--- src/rtl/pc_gen_pkg.sv ---
// pc_gen_pkg: default geometry and next-pc source encoding for pc_gen.
package pc_gen_pkg;
  localparam int ADDR_W = 32;
  localparam logic [31:0] RESET_VEC = 32'hBFC0_0000;
  localparam logic [31:0] EXC_VEC = 32'h8000_0180;
  localparam int INC = 4;
  typedef enum logic [2:0] {SEL_SEQ, SEL_EXC, SEL_BR, SEL_JMP, SEL_PEND} sel_e;
endpackage

--- src/rtl/pc_sel_mux.sv ---
// pc_sel_mux: picks the raw (unaligned) next-pc candidate for a given source select.
module pc_sel_mux import pc_gen_pkg::*; #(
  parameter int ADDR_W = pc_gen_pkg::ADDR_W,
  parameter logic [ADDR_W-1:0] EXC_VEC = pc_gen_pkg::EXC_VEC
) (
  input  sel_e              sel,
  input  logic [ADDR_W-1:0] seq,
  input  logic [ADDR_W-1:0] br_target,
  input  logic [ADDR_W-1:0] jmp_target,
  input  logic [ADDR_W-1:0] pend_target,
  output logic [ADDR_W-1:0] nxt
);
  always_comb
    nxt = sel == SEL_EXC  ? EXC_VEC :
          sel == SEL_BR   ? br_target :
          sel == SEL_JMP  ? jmp_target :
          sel == SEL_PEND ? pend_target : seq;
endmodule

--- src/rtl/pc_gen.sv ---
// pc_gen: fetch pc register with prioritised redirects and a single-entry pending redirect.
module pc_gen import pc_gen_pkg::*; #(
  parameter int ADDR_W = pc_gen_pkg::ADDR_W,
  parameter logic [ADDR_W-1:0] RESET_VEC = pc_gen_pkg::RESET_VEC,
  parameter logic [ADDR_W-1:0] EXC_VEC = pc_gen_pkg::EXC_VEC,
  parameter int INC = pc_gen_pkg::INC
) (
  input  logic              clk,
  input  logic              rst_n,
  input  logic              stall,
  input  logic              imem_ready,
  input  logic              exc_valid,
  input  logic              br_taken,
  input  logic [ADDR_W-1:0] br_target,
  input  logic              jmp_valid,
  input  logic [ADDR_W-1:0] jmp_target,
  output logic [ADDR_W-1:0] pc,
  output logic [ADDR_W-1:0] pc_next_seq,
  output logic              fetch_valid,
  output logic              redirect_pending,
  output logic              misalign
);
  logic              started, pend_exc, adv;
  logic [ADDR_W-1:0] pend_target, nxt;
  sel_e              sel;
  assign pc_next_seq = pc + ADDR_W'(INC);
  assign fetch_valid = started & ~redirect_pending;
  // the first edge out of reset only arms fetch; pc starts moving on the next one
  assign adv = imem_ready & ~stall & started;
  always_comb
    sel = exc_valid                       ? SEL_EXC :
          redirect_pending & pend_exc     ? SEL_PEND :
          br_taken                        ? SEL_BR :
          jmp_valid                       ? SEL_JMP :
          redirect_pending                ? SEL_PEND : SEL_SEQ;
  pc_sel_mux #(.ADDR_W(ADDR_W), .EXC_VEC(EXC_VEC)) u_mux (
    .sel(sel), .seq(pc_next_seq), .br_target(br_target), .jmp_target(jmp_target),
    .pend_target(pend_target), .nxt(nxt)
  );
  // a blocked live redirect is latched unless a pending exception shadows it (sel==SEL_PEND then)
  always_ff @(posedge clk or negedge rst_n)
    if (!rst_n) begin
      pc <= RESET_VEC;
      started <= 1'b0;
      redirect_pending <= 1'b0;
      pend_exc <= 1'b0;
      pend_target <= '0;
      misalign <= 1'b0;
    end else begin
      started <= 1'b1;
      if (adv) begin
        pc <= sel == SEL_SEQ ? nxt : {nxt[ADDR_W-1:2], 2'b00};
        misalign <= sel != SEL_SEQ && |nxt[1:0];
        redirect_pending <= 1'b0;
      end else if (sel inside {SEL_EXC, SEL_BR, SEL_JMP}) begin
        redirect_pending <= 1'b1;
        pend_exc <= sel == SEL_EXC;
        pend_target <= nxt;
      end
    end
endmodule

--- config.mk ---
export PLATFORM = asap7
export DESIGN_NAME = pc_gen
export DESIGN_NICKNAME = d
export VERILOG_FILES = /design/src/rtl/pc_gen_pkg.sv /design/src/rtl/pc_sel_mux.sv /design/src/rtl/pc_gen.sv
export SDC_FILE = /design/constraint.sdc
export NUM_CORES = 1
export LEC_CHECK = 0
export BUFFER_PORTS_ARGS = -buffer_cell BUFx2_ASAP7_75t_R
export CAP_MARGIN = 20
export CORE_UTILIZATION = 53
export CORNER = BC
export CTS_BUF_LIST = BUFx8_ASAP7_75t_R
export DETAILED_ROUTE_END_ITERATION = 16
export PLACE_DENSITY = 0.8
export REMOVE_ABC_BUFFERS = 1
export SYNTH_ARGS = -nofsm -noshare
export SYNTH_HDL_FRONTEND = slang
export SYNTH_SLANG_ARGS = --single-unit
--- constraint.sdc ---
# times in ps, capacitances in fF
create_clock -name clk -period 290 [get_ports clk]
set_clock_uncertainty 15 [all_clocks]
set_input_delay 43.5 -clock clk [delete_from_list [all_inputs] [get_ports clk]]
set_output_delay 43.5 -clock clk [all_outputs]
set_load 2 [all_outputs]
==> results of run 1 <==
[cell type report]
| cell class | instances | area (um^2) | area share, % |
|---|---|---|---|
| clock buffers | 13 | 2.27 | 2.47 |
| clock inverters | 2 | 0.102 | 0.111 |
| inverters | 74 | 3.24 | 3.51 |
| multi-input cells | 363 | 40.3 | 43.7 |
| flip-flops and latches | 68 | 25.8 | 28.0 |
| well taps | 84 | 2.45 | 2.66 |
| tie cells | 69 | 3.02 | 3.28 |
| repair buffers | 192 | 15.0 | 16.3 |
[worst max-delay path, cell delays in order, from the launching register on]
cell	delay, ps
DFFASRHQNx1	43
OR5x1	39
OR3x2	31
OR4x2	41
OAI21x1	15
AND2x2	16
BUFx3	13
[worst max-delay path by stage]
stage	startpoint	depth (start not counted)	slack [ps]	to
floorplan	pend_exc	5	-31	pend_target[9]
global placement	pc[9]	6	23	pc_next_seq[29]
detailed placement	pc[9]	6	21	pc_next_seq[29]
CTS	pc[6]	7	-9	pc_next_seq[21]
global route	pc[6]	7	-15	pc_next_seq[21]
finish	pc[6]	6	-10	pc_next_seq[29]
[state kept, by name, summed over array words and instances, names as in the netlist]
name / count
redirect_pending: 1
pc: 32
started: 1
pend_target: 32
misalign: 1
pend_exc: 1
[synth_stat cells (11+ instances only)]
master	instances
AO32x1	11
BUFx2	38
AND2x2	42
OA21x2	37
OA211x2	12
AO221x1	15
INVx1	74
OR2x2	14
AOI21x1	13
DFFASRHQNx1	68
AND3x1	12
NAND2x1	22
AO21x1	42
OR3x1	29
NOR2x1	19
OAI21x1	16
OR4x1	11
[kinds of logic after synthesis]
logic type             synth area share (%)
AO/OA/AOI/OAI                          31.7
AND/OR/NAND/NOR                        21.0
buffers and inverters                  8.88
flip-flops                             35.7
XOR/XNOR                               2.69
other                                0.0606
[through the flow]
step                      hold slack [ps]  setup slack [ps]  TNS [ps]
after floorplan                      2.71             -30.7      -470
after global placement               22.9              22.5         0
after detailed placement             23.4              20.6         0
after CTS                            1.77             -9.00     -92.9
after global routing                 1.15             -14.7      -131
final                                1.27             -9.89     -54.0
[power by group through the flow]
stage	Combinational, mW	Clock [mW]	Sequential (mW)
after floorplan	0.350	0	0.395
after global placement	0.513	0	0.387
final	0.542	0.333	0.380
after CTS	0.532	0.333	0.380
after detailed placement	0.518	0	0.388
after global routing	0.564	0.344	0.383
[layer usage]
layer	up-vias	wire [um]	track usage [%]
M4	114	305	4.07
M1	2298	-	-
M2	3369	610	29.1
M5	0	107	4.75
M3	638	969	27.0
M7	-	0	0
M6	0	0	0
[repair_timing]
| action | in CTS | in global routing |
|---|---|---|
| setup endpoints to repair | 18 | 17 |
| setup buffers | 8 | 11 |
| pin swaps | 9 | 8 |
| resized for setup | 4 | 8 |
==> run metrics, run 1 <==
fin. max-slew vios 0; Die Wd roughly 14 um; Achievable Freq 3.33 GHz; VDD IR max 4.54 mV; CTS sink cnt 68; 1st-iter DRT viols 142; Final Cycle Share 103%; P&R area growth vs syn 27.6%; Residual DRC 0; synth warn 1; GRT Util Overall around an eighth; DR pass1 iterations 4; #FFs+latches synth between 60 and 70; Layout fillers 694; H-tree Lvls 3; Die Area 187 um^2; Seq/Total Area, Yosys 35.7%; clock latency on the worst-skew pair 41 ps; CTS root buf BUFx8; switching pwr 0.439 mW; WP data required 232 ps; synthesized cell area 72.2 um^2; Starting Density between 50% and 60%; Overflow after GRT 0; internal power 0.816 mW; Inserted Diodes 0; final setup fails 9; I/O pins 138; first-pass GRT wire length 3060 um; setup slack after layout -9.89 ps; FF-to-FF setup slack 30 ps; average vias per placed instance 7.42; Final min period 300 ps; vias 6,419; core area 132 um^2; reg-to-reg endpoint pc[29]; nets 848; clk slew on worst S/H paths 11 ps; CTS Buf Count 9; status finished with violations; largest net degree at the start of global routing 34; CP Max Fanout 6; commonest non-fill, non-tap cells in the layout BUFx2 (132), INVx1 (75), TIEHIx1 (69), DFFASRHQNx1 (68), BUFx3 (57); placed inst area roughly 88 um^2; Reg power frac between 30% and 40%; Clk pwr share between 20% and 30%; Die Ht 13.7 um; ys async rst share 100%; ranking of synthesized cells by area DFFASRHQNx1 (36%), OA21x2 (5.2%), AND2x2 (5.1%); Routed WL between 1500 and 2000 um; type of the worst setup path flip-flop to primary output; clk buf depth 2; Tightest Hold Check Type input port to asynchronous set/reset pin; synth unique cells 38; vias in the first global route around 6,100; ys flop type DFFASRHQNx1; drt wl/cell approximately 2.3 um; Synth area leader DFFASRHQNx1; hpwl dp 1490 um; Syn Inst Count ~550; switch share 35.0%; post-route insts no fill 865; max cap viols 0; CTS tree done; crit start category flip-flop; Comb power frac 43.2%; failing checks negative setup slack; Post-DRT Antenna Nets 0; IO buf count 137; Max-slew headroom 66.3%; Tot Pwr about 1.3 mW; CP Capture Type primary output; most common cell after layout, fill and taps aside BUFx2; CP arrival 241 ps; worst slew pin tran between 100 and 150 ps; R2R depth 8; post-layout util 70.0%; dpl cells 831; row cnt 42; hold_buf cts 0; Syn Area/Cell 0.132 um^2; Synth top area share between 30 and 40%; routability congestion estimate 0.579; reg-to-reg startpoint pc[6]; final instance area 92.1 um^2; Leakage Power just over 50 nW; RSZ-0062 raised after global routing true; Final Hold Vio Count 0; PD cells 13,600 nW/um^2; fraction of layout cells with a size suffix above 1 44.2%
No activity file was read; power rests on OpenSTA's default activity.
==> run 2: changes to the inputs <==
--- a/config.mk
+++ b/config.mk
@@ -7,11 +7,11 @@
 export LEC_CHECK = 0
 export BUFFER_PORTS_ARGS = -buffer_cell BUFx2_ASAP7_75t_R
 export CAP_MARGIN = 20
-export CORE_UTILIZATION = 53
+export CORE_UTILIZATION = 55
 export CORNER = BC
 export CTS_BUF_LIST = BUFx8_ASAP7_75t_R
 export DETAILED_ROUTE_END_ITERATION = 16
-export PLACE_DENSITY = 0.8
+export PLACE_DENSITY = 0.82
 export REMOVE_ABC_BUFFERS = 1
 export SYNTH_ARGS = -nofsm -noshare
 export SYNTH_HDL_FRONTEND = slang
==> run metrics, run 2 (synthesis results as in run 1) <==
I/O pins 138 (unchanged); average vias per placed instance 7.49 (+0.91%); CTS root buf BUFx8; Routed WL 1980 um (-0.45%); worst-path cell chain OR5x1 -> OR3x2 -> OR4x2 -> BUFx6f -> XNOR2x1 -> BUFx3; setup slack after layout -8.80 ps (+1.09 ps); gr busiest metal M3; CTS sink cnt 68 (unchanged); VDD IR max 4.30 mV (-5.4%); fraction of layout cells with a size suffix above 1 43.7% (-0.49 points); Setup Total Neg Slack -46.1 ps (+7.95 ps); clk buf depth 2 (unchanged); crit start category flip-flop; max cap viols 0 (unchanged); hold_buf cts 0 (unchanged); RSZ-0062 raised after global routing true; Die Ht 13.5 um (-1.6%); critical path's slowest cell DFFASRHQNx1; Inserted Diodes 0 (unchanged); fin. max-slew vios 0 (unchanged); Die Area 181 um^2 (-3.1%); final setup fails 13 (+4); Starting Density 55.9% (+1.0 points); CP Capture Type primary output; 1st-iter DRT viols 136 (-4.2%); Tightest Hold Check Type input port to flip-flop; H-tree Lvls 3 (unchanged); most common cell after layout, fill and taps aside BUFx2; reg-to-reg startpoint pend_exc; IO buf count 137 (unchanged); post-route insts no fill 860 (-0.58%); Final min period 299 ps (-1.09 ps); placed inst area 87.4 um^2 (-0.37%); Overflow after GRT 0 (unchanged); worst slew pin tran 149 ps (+41.2 ps); GRT M3 Usage 28.7% (+1.8 points); Post-DRT Antenna Nets 0 (unchanged); Final Hold Vio Count 0 (unchanged); commonest non-fill, non-tap cells in the layout BUFx2 (126), INVx1 (74), TIEHIx1 (69), DFFASRHQNx1 (68), BUFx3 (56); P&R area growth vs syn 27.1%; drt wl/cell 2.31 um (+0.13%); WP data required 232 ps (about the same); dpl cells 826 (-0.60%); GRT Util Overall 13.5% (+0.28 points); type of the worst setup path flip-flop to primary output; post-layout util 71.0% (+1.1 points); Critical Path Start pc[2]; Clk pwr share 25.6% (-0.9 points); clk slew on worst S/H paths 11 ps (about the same); vias 6,440 (+0.33%); Residual DRC 0 (unchanged); failing checks negative setup slack; Final Cycle Share 103% (-0.37 points); Die Wd 13.5 um (-1.6%); biggest regs pc (32), pend_target (32); routability congestion estimate 0.576 (-0.52%); Comb power frac 43.6% (+0.4 points); internal power 0.801 mW (-1.9%); row cnt 42 (unchanged); Leakage Power 50.7 nW (+0.39%); first-pass GRT wire length 3070 um (+0.46%); CP Max Fanout 4 (-2); Achievable Freq 3.35 GHz (+0.36%); status finished with violations; GRT M2 Usage 28.4% (-0.69 points); Max-slew headroom 53.4% (-13 points); nets 844 (-0.47%); Crit path largest cell delay 43 ps (about the same); final instance area 91.8 um^2 (-0.38%); hpwl dp 1470 um (-1.0%); CTS Buf Count 9 (unchanged); switching pwr 0.437 mW (-0.32%); critical path's top delay family simple AND/OR/NAND/NOR gates; vias in the first global route 6,226 (+2.3%); Reg power frac 30.9% (+0.6 points); core area 129 um^2 (-1.9%); CTS tree done; largest net degree at the start of global routing 37 (+8.8%); clock latency on the worst-skew pair 40 ps (about the same); worst hold start br_target[7]; switch share 35.3% (+0.37 points); grt M4 use 3.75% (-0.32 points); Buf/Inv on CP 2 (+1); DR pass1 iterations 4 (unchanged); PD cells 13,500 nW/um^2 (-1.0%); CP arrival 240 ps (about the same)
-- run 2: power groups by stage --
stage / Clock, mW / Sequential [mW] / Combinational [mW]
after global placement: 0 / 0.389 / 0.507
after floorplan: 0 / 0.395 / 0.350
after global routing: 0.330 / 0.385 / 0.559
final: 0.317 / 0.382 / 0.539
after detailed placement: 0 / 0.391 / 0.511
after CTS: 0.317 / 0.383 / 0.528
-- run 2: cell type report --
| class | instances | area (um^2) |
|---|---|---|
| multi-input cells | 363 | 40.1 |
| tie cells | 69 | 3.02 |
| fillers | 650 | 37.4 |
| repair buffers | 188 | 15.0 |
| well taps | 84 | 2.45 |
| flip-flops and latches | 68 | 25.8 |
| clock buffers | 12 | 2.10 |
| inverters | 74 | 3.24 |
| clock inverters | 2 | 0.117 |
-- run 2: worst paths after layout --
path	end	slack, ps	depth (start not counted)
min in group asynchronous	pend_target[18]	9	1
setup reg to reg	pend_target[11]	21	7
hold reg to reg	pend_target[7]	24	1
max in group asynchronous	pc[5]	183	2
hold / removal	pc[7]	6	3
setup / recovery	pc_next_seq[25]	-9	6
-- run 2: worst min-delay path: cells and delay by family --
family	cells	cell delay, ps
AO/OA/AOI/OAI	2	17
buffers and inverters	1	12
-- run 2: metal layers --
| layer | wire (um) | part of all wire, % |
|---|---|---|
| M5 | 103 | 5.2 |
| M4 | 292 | 15 |
| M2 | 583 | 29 |
| M7 | 0 | 0 |
| M6 | 0 | 0 |
| M3 | 1000 | 51 |
-- run 2: through the flow --
step                setup slack (ps)  power, mW  hold WS (ps)
floorplan                      -30.7      0.745          2.71
CTS                            -8.05       1.23          5.01
global route                   -14.8       1.27          6.85
finish                         -8.80       1.24          6.30
global placement                22.1      0.897          22.8
detailed placement              19.9      0.903          23.5
-- run 2: what timing repair did --
item,in CTS,in global routing
setup buffers,11,9
endpoints found under the setup margin,18,18
pin swaps,8,10
gates cloned,0,0
gates resized for setup,11,4
